===== src/rtl/fp_acc_if.sv =====
// Operand/sum handshake bundle for the floating-point window accumulator.
interface fp_acc_if #(
    parameter int EW = 5,
    parameter int MW = 10
);
    logic          in_valid;
    logic          in_ready;
    logic          in_sign;
    logic [EW-1:0] in_exponent;
    logic [MW-1:0] in_mant;
    logic          in_last;
    logic          out_valid;
    logic          out_ready;
    logic [EW+MW:0] out_data;
    logic          out_overflow;

    modport master (
        output in_valid, in_sign, in_exponent, in_mant, in_last, out_ready,
        input  in_ready, out_valid, out_data, out_overflow
    );

    modport slave (
        input  in_valid, in_sign, in_exponent, in_mant, in_last, out_ready,
        output in_ready, out_valid, out_data, out_overflow
    );
endinterface


===== src/rtl/fp_accumulator.sv =====
// Multi-cycle floating-point accumulator: sums each operand window and emits
// one truncated sum with a sticky saturation flag per window.
module fp_accumulator #(
    parameter int EXPONENT_WIDTH = 5,
    parameter int MANTISSA_WIDTH = 10
) (
    input  logic clk,
    input  logic rst_n,
    fp_acc_if.slave bus
);
    localparam int EW   = EXPONENT_WIDTH;
    localparam int MW   = MANTISSA_WIDTH;
    localparam int EMAX = (1 << EW) - 1;

    typedef enum logic [2:0] {ACCEPT, ALIGN, ADD, NORM, DONE} state_t;
    state_t state, state_nxt;

    logic          acc_sign, op_sign, a_sign, b_sign, op_last, ovf;
    logic [EW-1:0] acc_exp, op_exp, a_exp;
    logic [MW-1:0] acc_mant, op_mant;
    logic [MW:0]   a_mag, b_mag;
    logic [MW+1:0] sum;

    wire take = bus.in_valid && (state == ACCEPT);

    always_ff @(posedge clk or negedge rst_n) begin
        if (!rst_n) state <= ACCEPT;
        else        state <= state_nxt;
    end

    always_comb begin
        state_nxt = state;
        case (state)
            ACCEPT: if (bus.in_valid) state_nxt = ALIGN;
            ALIGN:  state_nxt = ADD;
            ADD:    state_nxt = NORM;
            NORM:   state_nxt = op_last ? DONE : ACCEPT;
            DONE:   if (bus.out_ready) state_nxt = ACCEPT;
            default: state_nxt = ACCEPT;
        endcase
    end

    // Alignment: larger magnitude becomes A, smaller is shifted right with truncation.
    logic          op_big;
    logic [MW:0]   acc_mag, op_mag, small_mag;
    logic [EW-1:0] big_exp, small_exp, diff;
    always_comb begin
        acc_mag   = {acc_exp != '0, acc_mant};
        op_mag    = {op_exp != '0, op_mant};
        op_big    = {op_exp, op_mant} > {acc_exp, acc_mant};
        big_exp   = op_big ? op_exp : acc_exp;
        small_exp = op_big ? acc_exp : op_exp;
        small_mag = op_big ? acc_mag : op_mag;
        diff      = big_exp - small_exp;
    end

    // Normalisation with single-cycle leading-one search over the sum.
    int            lead, shift, n_exp;
    logic [MW:0]   norm_mag;
    logic [MW-1:0] n_mant;
    logic          n_zero, n_sat;
    always_comb begin
        lead = 0;
        for (int i = 0; i <= MW; i++)
            if (sum[i]) lead = i;
        shift    = MW - lead;
        norm_mag = sum[MW:0] << shift;
        if (sum[MW+1]) begin
            n_mant = sum[MW:1];
            n_exp  = int'(a_exp) + 1;
        end else begin
            n_mant = norm_mag[MW-1:0];
            n_exp  = int'(a_exp) - shift;
        end
        n_zero = (sum == '0) || (n_exp < 1);
        n_sat  = !n_zero && (n_exp >= EMAX);
    end

    always_ff @(posedge clk or negedge rst_n) begin
        if (!rst_n) begin
            acc_sign <= 1'b0; acc_exp <= '0; acc_mant <= '0; ovf <= 1'b0;
            op_sign  <= 1'b0; op_exp  <= '0; op_mant  <= '0; op_last <= 1'b0;
            a_sign   <= 1'b0; a_exp   <= '0; a_mag    <= '0;
            b_sign   <= 1'b0; b_mag   <= '0; sum      <= '0;
        end else begin
            case (state)
                ACCEPT: if (take) begin
                    op_sign <= bus.in_sign;
                    op_last <= bus.in_last;
                    if (bus.in_exponent == EW'(EMAX)) begin
                        op_exp  <= EW'(EMAX - 1);
                        op_mant <= '1;
                        ovf     <= 1'b1;
                    end else if (bus.in_exponent == '0) begin
                        op_exp  <= '0;
                        op_mant <= '0;
                    end else begin
                        op_exp  <= bus.in_exponent;
                        op_mant <= bus.in_mant;
                    end
                end
                ALIGN: begin
                    a_sign <= op_big ? op_sign : acc_sign;
                    b_sign <= op_big ? acc_sign : op_sign;
                    a_exp  <= big_exp;
                    a_mag  <= op_big ? op_mag : acc_mag;
                    b_mag  <= (int'(diff) >= MW + 2) ? '0 : (small_mag >> diff);
                end
                ADD: sum <= (a_sign == b_sign) ? {1'b0, a_mag} + {1'b0, b_mag}
                                               : {1'b0, a_mag} - {1'b0, b_mag};
                NORM: begin
                    if (n_zero) begin
                        acc_sign <= 1'b0; acc_exp <= '0; acc_mant <= '0;
                    end else if (n_sat) begin
                        acc_sign <= a_sign; acc_exp <= EW'(EMAX - 1); acc_mant <= '1;
                        ovf      <= 1'b1;
                    end else begin
                        acc_sign <= a_sign; acc_exp <= n_exp[EW-1:0]; acc_mant <= n_mant;
                    end
                end
                DONE: if (bus.out_ready) begin
                    acc_sign <= 1'b0; acc_exp <= '0; acc_mant <= '0; ovf <= 1'b0;
                end
                default: ;
            endcase
        end
    end

    // rst_n gating keeps the handshake closed while reset is held.
    assign bus.in_ready     = rst_n && (state == ACCEPT);
    assign bus.out_valid    = (state == DONE);
    assign bus.out_data     = (state == DONE) ? {acc_sign, acc_exp, acc_mant} : '0;
    assign bus.out_overflow = (state == DONE) && ovf;
endmodule


===== src/flat_wrapper.sv =====
// flat-port wrapper written by rule: the top's interface ports become plain ports
module fp_accumulator_flat 
#(
    parameter int EXPONENT_WIDTH = 5,
    parameter int MANTISSA_WIDTH = 10
)
  (clk, rst_n, bus_in_valid, bus_in_sign, bus_in_exponent, bus_in_mant, bus_in_last, bus_out_ready, bus_in_ready, bus_out_valid, bus_out_data, bus_out_overflow);
  fp_acc_if #(.EW(5), .MW(10)) bus_i ();
  input  logic clk;
  input  logic rst_n;
  input wire logic [$bits(bus_i.in_valid)-1:0] bus_in_valid;
  input wire logic [$bits(bus_i.in_sign)-1:0] bus_in_sign;
  input wire logic [$bits(bus_i.in_exponent)-1:0] bus_in_exponent;
  input wire logic [$bits(bus_i.in_mant)-1:0] bus_in_mant;
  input wire logic [$bits(bus_i.in_last)-1:0] bus_in_last;
  input wire logic [$bits(bus_i.out_ready)-1:0] bus_out_ready;
  output wire logic [$bits(bus_i.in_ready)-1:0] bus_in_ready;
  output wire logic [$bits(bus_i.out_valid)-1:0] bus_out_valid;
  output wire logic [$bits(bus_i.out_data)-1:0] bus_out_data;
  output wire logic [$bits(bus_i.out_overflow)-1:0] bus_out_overflow;
  assign bus_i.in_valid = bus_in_valid;
  assign bus_i.in_sign = bus_in_sign;
  assign bus_i.in_exponent = bus_in_exponent;
  assign bus_i.in_mant = bus_in_mant;
  assign bus_i.in_last = bus_in_last;
  assign bus_i.out_ready = bus_out_ready;
  assign bus_in_ready = bus_i.in_ready;
  assign bus_out_valid = bus_i.out_valid;
  assign bus_out_data = bus_i.out_data;
  assign bus_out_overflow = bus_i.out_overflow;
  fp_accumulator #(.EXPONENT_WIDTH(EXPONENT_WIDTH), .MANTISSA_WIDTH(MANTISSA_WIDTH)) u_core (.clk(clk), .rst_n(rst_n), .bus(bus_i));
endmodule

===== config.mk =====
export PLATFORM = ihp-sg13g2
export DESIGN_NAME = fp_accumulator_flat
export DESIGN_NICKNAME = d
export VERILOG_FILES = /design/src/rtl/fp_acc_if.sv /design/src/rtl/fp_accumulator.sv /design/src/flat_wrapper.sv
export SDC_FILE = /design/constraint.sdc
export NUM_CORES = 1
export LEC_CHECK = 0
export BUFFER_PORTS_ARGS = -buffer_cell sg13g2_buf_2
export CORE_MARGIN = 20
export CORE_UTILIZATION = 51
export CTS_CLUSTER_DIAMETER = 40
export DETAILED_ROUTE_END_ITERATION = 6
export HOLD_SLACK_MARGIN = 0.03
export PLACE_DENSITY = 0.69
export REMOVE_ABC_BUFFERS = 1
export SLEW_MARGIN = 0
export SYNTH_ARGS = -nofsm -noshare
export SYNTH_HDL_FRONTEND = slang
export SYNTH_SLANG_ARGS = --single-unit
export TNS_END_PERCENT = 100

===== constraint.sdc =====
create_clock -name clk -period 3.9 [get_ports clk]
set_input_delay 0.195 -clock clk [delete_from_list [all_inputs] [get_ports clk]]
set_output_delay 0.195 -clock clk [all_outputs]
set_load 0.02 [all_outputs]

Word-level counts from Yosys, hierarchy flattened

Index checks and enable logic that the tools add are counted.

Shift operators: 2
Reductions and logical operators: 17
Equal/unequal tests: 12
Mux-type cells: 45
$lt $le $gt $ge: 4
$add $sub $neg: 6

Operators by type and width:

| operator                                             | count |
|---|---|
| 2-to-1 mux 32 bit                                    | 10 |
| 2-to-1 mux 10 bit                                    | 6 |
| 2-to-1 mux 5 bit                                     | 7 |
| 2-to-1 mux 11 bit                                    | 3 |
| >= comparator 32 x 6 -> 1 bit, second input constant | 1 |
| < comparator 32 x 2 -> 1 bit, second input constant  | 1 |
| left shift 11 x 32 -> 10 bit                         | 1 |
| subtractor 5 x 32 -> 32 bit, first input constant    | 1 |
| subtractor 6 x 32 -> 32 bit                          | 1 |
| one-hot mux 10 bit (2 select lines)                  | 1 |
| 2-to-1 mux 16 bit                                    | 1 |
| > comparator 15 bit                                  | 1 |
| one-hot mux 3 bit (5 select lines)                   | 1 |
| adder 11 x 11 -> 12 bit                              | 1 |
| zero test 12 bit                                     | 1 |
| 2-to-1 mux 12 bit                                    | 1 |
| subtractor 11 x 11 -> 12 bit                         | 1 |
| >> shifter 11 x 5 -> 11 bit                          | 1 |
| one-hot mux 5 bit (2 select lines)                   | 1 |
| nonzero test 5 bit                                   | 2 |
| 2-to-1 mux 1 bit                                     | 9 |
| 2-to-1 mux 3 bit                                     | 3 |
| inequality test 2 bit, second input constant         | 4 |
| adder 5 x 1 -> 6 bit, second input constant          | 1 |
| 19 further kinds                                     | 26 |

Input bits: 21
Register bits: 78
Output and inout port bits: 19
Word-level logic and storage cells: 101

Longest topological paths before layout

Gate-level depths: netlist (run 1).

Word-level depth: 20
Gate-level depth with buffers: 16
Depth with buffers taken out: 12

Worst setup path before layout (run 1)

No wires, ideal clock.

Kind: register -> register
Start: register u_core.acc_mant[4]
End: register u_core.b_mag[1]
Setup time: 127 ps
Setup slack: 1849 ps
Path buffers: 3
Clock period less this slack: 2051 ps
Required time: 3773 ps
Arrival: 1924 ps
Stages on the path, launching flop included: 15
Path through: dfrbpq_1 > buf_4 > nand2b_1 > a21oi_1 > o21ai_1 > nand4_1 > o21ai_1 > a22oi_1 > buf_8 > mux2_1 > xor2_1 > buf_2 > mux4_1 > mux2_1 > o21ai_1

Word-level cells in the longest chain between the ends: 5
Elaborated cells on any way between the ends: 8
Those cells by class: add/sub (1); order compare (2); shift (1); mux (4)

Ends and longest elaborated chain:

| item                                                                        | RTL line                                   | RTL |
|---|---|---|
| from (decl)                                                                 | fp_accumulator.sv:20                       | `logic [MW-1:0] acc_mant, op_mant;` |
| from (signal assigned)                                                      | fp_accumulator.sv:118                      | `acc_sign <= a_sign; acc_exp <= n_exp[EW-1:0]; acc_mant <= n_mant;` |
| > comparator 15 bit                                                         | fp_accumulator.sv:50                       | `op_big = {op_exp, op_mant} > {acc_exp, acc_mant};` |
| 2-to-1 mux 5 bit (on tied branches)                                         | fp_accumulator.sv:51, fp_accumulator.sv:52 |  |
| subtractor 5 bit                                                            | fp_accumulator.sv:54                       | `diff = big_exp - small_exp;` |
| >= comparator 5 x 4 -> 1 bit or >> shifter 11 x 5 -> 11 bit (tied branches) | fp_accumulator.sv:107                      | `b_mag <= (int'(diff) >= MW + 2) ? '0 : (small_mag >> diff);` |
| 2-to-1 mux 11 bit *                                                         | fp_accumulator.sv:107                      |  |
| to (signal assigned)                                                        | fp_accumulator.sv:107                      |  |
| to (decl)                                                                   | fp_accumulator.sv:21                       | `logic [MW:0] a_mag, b_mag;` |

Mark *: on every way between the ends. The rest lies on a longest branch, timed or not.
A chain may end at the register's enable or synchronous reset.

Worst setup path in the final report (run 1)

Start: register u_core.acc_exp[2]
End: register u_core.b_mag[1]

Word-level cells in the longest chain between the ends: 5
Elaborated cells on any way between the ends: 9
Those cells by class: add/sub (1); order compare (2); shift (1); mux (4); reduce/logical (1)

Ends and longest elaborated chain:

| item                                                                        | RTL line                                   | RTL |
|---|---|---|
| from (decl)                                                                 | fp_accumulator.sv:19                       | `logic [EW-1:0] acc_exp, op_exp, a_exp;` |
| from (signal assigned)                                                      | fp_accumulator.sv:118                      |  |
| > comparator 15 bit                                                         | fp_accumulator.sv:50                       |  |
| 2-to-1 mux 5 bit (on tied branches)                                         | fp_accumulator.sv:51, fp_accumulator.sv:52 |  |
| subtractor 5 bit                                                            | fp_accumulator.sv:54                       |  |
| >= comparator 5 x 4 -> 1 bit or >> shifter 11 x 5 -> 11 bit (tied branches) | fp_accumulator.sv:107                      |  |
| 2-to-1 mux 11 bit *                                                         | fp_accumulator.sv:107                      |  |

Marks and branches as above.

==> results of run 1 <==
## flip-flops by register name (all words and copies together) (netlist names)
name	count
u_core.state	3
u_core.a_sign	1
u_core.ovf	1
u_core.acc_exp	5
u_core.acc_mant	10
u_core.a_mag	11
u_core.b_mag	11
u_core.acc_sign	1
u_core.sum	12
u_core.op_mant	10
u_core.a_exp	5
u_core.op_sign	1
u_core.op_last	1
u_core.op_exp	5
u_core.b_sign	1
## cell type report
cell class	instances	share of cell area, %
clock buffer	17	6.05
clock inverter	2	0.0879
inverter	54	2.37
multi-input combinational	633	54.3
sequential	78	30.8
timing repair buffer	98	6.31
## routing by layer
metal / wire length [µm] / global-route usage (%)
Metal5: 18 / 0
Metal4: 1060 / 0.0124
Metal3: 10600 / 14.0
Metal2: 12200 / 22.9
## worst min-delay path by stage
stage                      startpoint                end  slack, ns
floorplan             u_core.b_mag[7]    u_core.b_mag[7]       0.26
global placement      u_core.b_mag[7]    u_core.b_mag[7]       0.28
detailed placement  u_core.op_mant[6]  u_core.op_mant[6]       0.29
CTS                     bus_out_ready         u_core.ovf       0.04
global route            bus_out_ready         u_core.ovf       0.05
finish                  bus_out_ready         u_core.ovf       0.06
## kinds of logic (layout without fill, tap and decap cells)
family / count (synthesis) / count (layout)
DFF: 78 / 78
muxes: 57 / 57
buffers and inverters: 135 / 171
AOI/OAI and AO/OA: 196 / 196
and+or+nand+nor: 339 / 339
xor gates and xnor gates: 41 / 41
## Yosys cell counts, drive strengths merged (8+ instances only)
cell,n
nor2,56
nor3,26
a21oi,46
xnor2,33
inv,54
mux4,12
a221oi,14
xor2,8
buf,81
nand2b,15
nand3,23
dfrbpq,78
o21ai,101
a21o,8
or2,10
nor2b,16
nand4,10
nand2,111
mux2,45
nor4,17
a22oi,27
and2,35
## metrics by stage
step / std cells / util (%) / instance area (µm²) / setup slack, ns / hold slack [ns]
finish: 882 / 55.9 / 12400 / 1.06 / 0.0636
global route: 882 / 55.9 / 12400 / 0.816 / 0.0543
CTS: 882 / 55.9 / 12400 / 1.09 / 0.0444
detailed placement: 863 / 52.5 / 11600 / 1.11 / 0.287
global placement: 863 / 52.5 / 11600 / 1.28 / 0.279
floorplan: 765 / - / 10800 / 0.460 / 0.263
## layout by cell type (no fill, tap or decap), drive strengths merged, types with 17 or more instances in the layout
cell type,instances
a22oi,27
and2,35
dfrbpq,78
xnor2,33
inv,56
mux2,45
nand3,23
nand2,111
o21ai,101
a21oi,46
nor2,56
nor4,17
buf,115
nor3,26
==> impl_metrics.py, run 1 <==
metrics = {
    "timing": {
        "rsz0062_at_grt": "false",
        "slew_headroom_pct": 81.1,
        "finClkSkew_ns": 0.00587,
        "worst_pin_slew_ns": 0.475,
        "fmax_mhz": 352,
        "fin_tns_setup_ns": 0,
        "period_share_pct": 72.8,
        "hold_viol": 0,
        "setup_viol": 0,
        "drv_slew": 0,
        "drv_fanout": 1,
        "layout_min_cycle_time_ns": 2.84,
    },
    "logic_synthesis": {
        "synthCells": 846,
        "netlist_top_cells_area": "dfrbpq_1 33%, o21ai_1 7.9%, nand2_1 7.0%, mux2_1 6.9%, xnor2_1 4.2%",
        "syn_avg_cell_area_um2": 13.6,
        "synth.ff_latch_count": 78,
        "yosys.area_share.xor_xnor_pct": 5.16,
        "ys.flop_type": "dfrbpq_1",
        "synth_compound_area_share_pct": 16.7,
        "syn_area_mm2": 0.0115,
        "synthSimpleGateAreaFrac_pct": 25.4,
        "synth_area_leader_cell": "dfrbpq_1",
        "yosysUniqueCellTypes": 36,
        "synth_top_cell_area_share_pct": 33.1,
        "synth_warnings": 1,
        "synth_seq_area_share_pct": 33.1,
        "synth_comb_area_leader": "simple AND/OR/NAND/NOR gates",
        "synth_mux_area_share_pct": 11.1,
    },
    "critical_path": {
        "slowest_stage": "a22oi_1",
        "cp.arrival_ns": 3.02,
        "path_cells": "buf_1 -> xnor2_1 -> nand4_1 -> a21oi_1 -> o21ai_1 -> a22oi_1 -> buf_1 -> buf_1 -> buf_1 -> mux2_1 -> or2_1 -> o21ai_1 -> mux4_1 -> mux2_1 -> o21ai_1",
        "critical_path_buf_inv_count": 4,
        "crit_path_end": "u_core.b_mag[1]",
        "path_depth": 15,
        "crit_top_cell": "buf_1",
        "worst_ep_required_time_ns": 4.08,
        "crit_type": "reg -> reg",
        "rrSetupSlack_ns": 1.06,
        "cp_max_fo": 8,
        "r2r-start": "u_core.acc_exp[2]",
        "worstSetupStartpoint": "u_core.acc_exp[2]",
        "worst-r2r-cell-count": 15,
        "start_kind": "register",
        "cp_top_family": "buffers and inverters",
        "r2r_end": "u_core.b_mag[1]",
        "worstSetupEndpointType": "register",
        "max_stage_delay_ns": 0.28,
    },
    "clocking": {
        "cts.sinks": 78,
        "cts.clk_slew.worst_paths_ns": 0.03,
        "ctsResizeCount": 0,
        "cts_made_buffers": 17,
        "cts_setup_buffers": 0,
        "cts_tree": "done",
        "htree_levels": 4,
        "clockBufferDepth": 2,
        "insertion_delay_ns": 0.30,
        "ctsHoldBuffers": 0,
        "cts_root_buffer": "buf_8",
    },
    "drt": {
        "routed_wl_um": 23900,
        "post_drt_wl_per_cell_um": 27.1,
        "drcViolationCount": 0,
        "antenna_left": 0,
        "vias_per_cell": 6.90,
        "drt-pass1-iter-count": 5,
        "vias": 6088,
        "drtIter0Drc": 454,
    },
    "global_routing": {
        "grt_use_total_pct": 8.97,
        "grt_antenna_before_repair": 0,
        "grt_max_degree": 17,
        "grt_pass1_wl_um": 37900,
        "grt_pass1_vias": 5897,
        "grt-ovfl-total": 0,
    },
    "hold_path": {
        "whs_path_depth": 2,
        "hold_path.class": "in -> reg",
    },
    "placed_design": {
        "gp_congestion": 0.533,
        "io_buffers": 39,
        "dp_hpwl_um": 19000,
    },
    "cells_and_area": {
        "seq_area_mm2": 0.00382,
        "drive_gt1_share_pct": 7.14,
        "syn_to_final_growth_pct": 7.36,
        "multi_input_area_mm2": 0.00673,
        "layout.nets": 903,
        "num_antenna_cells": 0,
        "fillers": 1230,
    },
    "floorplanning": {
        "initial_utilization_pct": 52.1,
        "coreArea_mm2": 0.0221,
        "fp.dieArea_mm2": 0.0363,
        "die_height_um": 190,
        "nWellTaps": 0,
        "ioPinCount": 40,
        "rows": 39,
        "fp.dieW_um": 190,
    },
    "run_status": {
        "violations": "fanout limit",
        "status": "finished, violations left",
    },
    "job": {
        "drv_cap": 0,
    },
}
Power of run 1 is not shown: default switching activity piles up to over one toggle a cycle in this logic, so the estimate is an artifact.
==> run 2, diff against run 1 <==
==> constraint.sdc (replaced) <==
create_clock -name clk -period 2.9 [get_ports clk]
set_input_delay 0.145 -clock clk [delete_from_list [all_inputs] [get_ports clk]]
set_output_delay 0.145 -clock clk [all_outputs]
set_load 0.02 [all_outputs]
==> run 2 against run 1 <==
The flow still finishes with violations (fanout limit). Final cell count rose by 2.7%. Die area did not move. Critical path type unchanged. Via count rose by 3.6%. Utilization rose by 1.2 points. Highest routed layer is now Metal4.
==> impl_metrics.py, run 2 (same netlist as run 1, synthesis figures left out) <==
metrics = {
    "floorplanning": {
        "initial_utilization_pct": 52.1,
        "die_height_um": 190,
        "fp.dieW_um": 190,
        "coreArea_mm2": 0.0221,
        "rows": 39,
        "ioPinCount": 40,
        "nWellTaps": 0,
        "fp.dieArea_mm2": 0.0363,
    },
    "cells_and_area": {
        "final_cell_mix": "111 x nand2_1, 101 x o21ai_1, 78 x dfrbpq_1",
        "syn_to_final_growth_pct": 9.59,
        "final_common_cell": "nand2_1",
        "layout.nets": 927,
        "num_antenna_cells": 0,
        "drive_gt1_share_pct": 7.06,
        "largest_reg_flops": 12,
        "regMostFlops": "u_core.sum",
        "largestRegisters": "u_core.sum (12), u_core.a_mag (11), u_core.b_mag (11)",
        "fin_cells": 906,
    },
    "critical_path": {
        "crit_type": "reg -> reg",
        "cp_max_fo": 8,
        "start_kind": "register",
        "worst_ep_required_time_ns": 3.08,
        "slowest_stage": "buf_1",
        "path_cells": "nand2b_1 -> and2_1 -> nand4_1 -> a21oi_1 -> o21ai_1 -> a22oi_1 -> buf_2 -> buf_1 -> buf_1 -> mux2_1 -> or2_1 -> o21ai_1 -> mux4_1 -> mux2_1 -> o21ai_1",
        "cp.arrival_ns": 2.87,
        "rrSetupSlack_ns": 0.21,
        "worst-r2r-cell-count": 15,
        "max_stage_delay_ns": 0.26,
        "worstSetupEndpointType": "register",
        "r2r_end": "u_core.b_mag[1]",
        "crit_top_cell": "o21ai_1",
        "r2r-start": "u_core.acc_exp[1]",
    },
    "timing": {
        "fmax_mhz": 371,
        "drv_slew": 0,
        "worst_pin_slew_ns": 0.429,
        "drv_fanout": 1,
        "rsz0062_at_grt": "false",
        "setup_viol": 0,
        "finClkSkew_ns": 0.0107,
        "layout_min_cycle_time_ns": 2.69,
        "fin_tns_setup_ns": 0,
        "timing.final.ws_setup_ns": 0.206,
        "hold_viol": 0,
        "slew_headroom_pct": 82.9,
        "period_share_pct": 92.9,
    },
    "clocking": {
        "cts_tree": "done",
        "cts.sinks": 78,
        "clockBufferDepth": 2,
        "cts_root_buffer": "buf_8",
        "cts_made_buffers": 17,
        "ctsResizeCount": 0,
        "cts.clk_slew.worst_paths_ns": 0.03,
        "htree_levels": 4,
        "insertion_delay_ns": 0.30,
    },
    "global_routing": {
        "grt_antenna_before_repair": 0,
        "grt_max_degree": 17,
        "grt_pass1_wl_um": 39400,
        "grt_use_total_pct": 9.35,
        "grt_pass1_vias": 5968,
        "grt-ovfl-total": 0,
    },
    "hold_path": {
        "min_from": "bus_in_exponent[3]",
        "whs_path_depth": 3,
        "hold_path.class": "in -> reg",
        "hold_end": "u_core.op_exp[3]",
    },
    "drt": {
        "post_drt_wl_per_cell_um": 27.6,
        "drcViolationCount": 0,
        "drt-pass1-iter-count": 4,
        "antenna_left": 0,
        "vias_per_cell": 6.96,
        "metal4WireLength_um": 1280,
        "wl_metal3_um": 10900,
        "vias": 6307,
        "routed_wl_um": 25000,
        "wl_metal2_um": 12800,
        "drtIter0Drc": 449,
    },
    "placed_design": {
        "dp_slack_ns": 0.151,
        "io_buffers": 39,
        "dp_cells": 876,
        "dp_hpwl_um": 19800,
        "gp_congestion": 0.528,
    },
    "run_status": {
        "status": "finished, violations left",
        "violations": "fanout limit",
    },
    "job": {
        "drv_cap": 0,
    },
}
## run 2: changes by cell type in the layout (fill, tap and decap cells not counted)
cell | before | now
buf_1 | 59 | 73
buf_2 | 39 | 40
dlygate4sd3_1 | 0 | 9
## run 2: area by class of cell
type	instances	area (µm²)
repair buffers	122	1040
multi-input cells	633	6730
fillers	1248	9500
clock buffers	17	749
clock inverters	2	10.9
flip-flops and latches	78	3820
inverters	54	294
## run 2: worst max-delay path by stage
stage,slack [ns],startpoint,cells past startpoint,endpoint
finish,0.21,u_core.acc_exp[1],15,u_core.b_mag[1]
global route,0.03,u_core.sum[1],14,u_core.acc_mant[0]
CTS,0.13,u_core.acc_exp[1],15,u_core.b_mag[1]
detailed placement,0.15,u_core.op_exp[1],15,u_core.b_mag[1]
global placement,0.25,u_core.acc_exp[1],15,u_core.b_mag[1]
floorplan,-0.54,u_core.acc_exp[0],12,u_core.b_mag[0]
## run 2: metal layers
metal,GRT usage [%],share of wire [%],vias to the layer above
Metal1,-,-,3100
Metal2,24.2,51,2964
Metal3,14.3,44,243
Metal4,0,5.1,0
Metal5,0,0,-
## run 2: worst max-delay path, delay by kind of cell, from the launching register on
| family | cells | cell delay [ns] |
|---|---|---|
| multiplexers | 3 | 0.52 |
| flip-flops | 1 | 0.24 |
| AND/OR/NAND/NOR | 4 | 0.58 |
| AO/OA/AOI/OAI | 5 | 0.57 |
| buffers and inverters | 3 | 0.65 |
## run 2: repair_timing
item,CTS,global route
setup buffers,0,2
endpoints found under the hold margin,4,5
setup endpoints to repair,0,4
hold buffers,4,5
## run 2: metrics by stage
| step | instance area [µm²] | util (%) | hold WS, ns |
|---|---|---|---|
| after floorplan | 10800 | - | 0.225 |
| after global placement | 11700 | 52.9 | 0.282 |
| after detailed placement | 11700 | 52.9 | 0.291 |
| after CTS | 12600 | 56.7 | 0.0374 |
| after global routing | 12600 | 57.1 | 0.0361 |
| final | 12600 | 57.1 | 0.0607 |
Power of run 2 is left out for the same reason.
==> run 3, diff against run 2 <==
--- a/config.mk
+++ b/config.mk
@@ -6,6 +6,7 @@
 export NUM_CORES = 1
 export LEC_CHECK = 0
 export BUFFER_PORTS_ARGS = -buffer_cell sg13g2_buf_2
+export CORE_ASPECT_RATIO = 0.6
 export CORE_MARGIN = 20
 export CORE_UTILIZATION = 51
 export CTS_CLUSTER_DIAMETER = 40
==> run 3 against run 2 <==
The flow still finishes with violations (fanout limit). First-iteration DRC count down 4.2%. Critical path depth stayed put. Critical path type unchanged. Die area rose by 1.1%.
==> impl_metrics.py, run 3 (same netlist as run 1, synthesis figures left out) <==
metrics = {
    "timing": {
        "drv_slew": 0,
        "rsz0062_at_grt": "true",
        "fmax_mhz": 365,
        "fin_hold_ws_ns": 0.0488,
        "drv_fanout": 1,
        "period_share_pct": 94.5,
        "hold_viol": 0,
        "slew_headroom_pct": 80.7,
        "layout_min_cycle_time_ns": 2.74,
        "worst_pin_slew_ns": 0.484,
        "finClkSkew_ns": 0.00486,
        "setup_viol": 0,
    },
    "drt": {
        "antenna_left": 0,
        "routed_wl_um": 26600,
        "vias": 6225,
        "vias_per_cell": 6.90,
        "drcViolationCount": 0,
        "drtIter0Drc": 430,
        "post_drt_wl_per_cell_um": 29.5,
        "drt-pass1-iter-count": 5,
    },
    "hold_path": {
        "hold_end": "u_core.op_sign",
        "min_from": "bus_in_sign",
        "whs_path_depth": 2,
        "hold_path.class": "in -> reg",
    },
    "critical_path": {
        "r2r-start": "u_core.acc_exp[1]",
        "worst_ep_required_time_ns": 3.06,
        "cp_max_fo": 7,
        "worstSetupEndpointType": "register",
        "worst-r2r-cell-count": 15,
        "start_kind": "register",
        "rrSetupSlack_ns": 0.16,
        "cp.arrival_ns": 2.91,
        "r2r_end": "u_core.b_mag[0]",
        "crit_type": "reg -> reg",
    },
    "clocking": {
        "clockBufferDepth": 2,
        "cts_tree": "done",
        "cts.sinks": 78,
        "insertion_delay_ns": 0.30,
        "cts_root_buffer": "buf_8",
        "cts.clk_slew.worst_paths_ns": 0.03,
        "cts_made_buffers": 17,
        "htree_levels": 4,
    },
    "cells_and_area": {
        "largest_reg_flops": 12,
        "fin_util_pct": 57.1,
        "fin_cells": 902,
        "final_cell_mix": "111 x nand2_1, 101 x o21ai_1, 78 x dfrbpq_1",
        "syn_to_final_growth_pct": 8.82,
        "largestRegisters": "u_core.sum (12), u_core.a_mag (11), u_core.b_mag (11)",
        "drive_gt1_share_pct": 7.32,
        "final_common_cell": "nand2_1",
        "num_antenna_cells": 0,
        "layout.nets": 923,
        "regMostFlops": "u_core.sum",
    },
    "run_status": {
        "status": "finished, violations left",
        "violations": "fanout limit",
    },
    "floorplanning": {
        "die_height_um": 157,
        "coreArea_mm2": 0.0220,
        "ioPinCount": 40,
        "fp.dieW_um": 234,
        "nWellTaps": 0,
        "fp.dieArea_mm2": 0.0367,
        "initial_utilization_pct": 52.5,
        "rows": 30,
    },
    "placed_design": {
        "io_buffers": 39,
        "dp_hpwl_um": 21400,
        "gp_congestion": 0.568,
        "dp_cells": 878,
    },
    "global_routing": {
        "grt_pass1_vias": 6184,
        "grt_use_total_pct": 9.76,
        "grt-ovfl-total": 0,
        "grt_antenna_before_repair": 0,
        "grt_max_degree": 17,
        "grt_pass1_wl_um": 41200,
    },
    "job": {
        "drv_cap": 0,
    },
}
-- run 3: per-layer routing --
metal / GRT usage, % / part of all wire (%) / wire (µm)
Metal2: 21.5 / 45 / 12000
Metal3: 17.6 / 51 / 13400
Metal4: 0.271 / 4.0 / 1050
Metal5: 0.132 / 0.49 / 129
-- run 3: final cells by class --
type	count	area, µm²
sequential	78	3820
clock buffer	17	749
fill	1217	9430
timing repair buffer	118	951
inverter	54	294
multi-input combinational	633	6730
clock inverter	2	10.9
-- run 3: how the worst max path moves through the flow --
stage | from | cells past startpoint | slack [ns] | end
2_1_floorplan | u_core.acc_exp[0] | 12 | -0.54 | u_core.b_mag[0]
3_3_place_gp | u_core.acc_exp[2] | 14 | 0.34 | u_core.b_mag[0]
3_5_place_dp | u_core.acc_exp[1] | 15 | 0.13 | u_core.b_mag[0]
4_1_cts | u_core.acc_exp[1] | 15 | 0.13 | u_core.b_mag[0]
5_1_grt | u_core.acc_exp[1] | 14 | -0.02 | u_core.b_mag[5]
6_report | u_core.acc_exp[1] | 15 | 0.16 | u_core.b_mag[0]
-- run 3: timing repair --
| item | CTS | global route |
|---|---|---|
| gates resized for setup | 0 | 0 |
| hold endpoints to repair | 2 | 0 |
| hold buffers | 2 | 0 |
| setup buffers | 0 | 3 |
| setup endpoints to repair | 0 | 13 |
-- run 3: stage by stage --
stage,setup slack [ns],TNS (ns),instance area [µm²]
final,0.159,0,12600
after global routing,-0.0214,-0.0394,12600
after CTS,0.129,0,12500
after detailed placement,0.129,0,11700
after global placement,0.336,0,11700
after floorplan,-0.540,-4.89,10800
-- run 3: critical path, cell delays in order, from the launching register on --
cell      delay [ns]
dfrbpq_1        0.25
nand2b_1        0.13
and2_1          0.17
nand4_1         0.19
a21oi_1         0.11
o21ai_1         0.14
a22oi_1         0.20
buf_1           0.23
buf_1           0.21
buf_1           0.23
mux4_1          0.29
inv_1           0.04
a21oi_1         0.10
nand2b_1        0.12
mux2_1          0.13
o21ai_1         0.07
Power of run 3 is left out for the same reason.
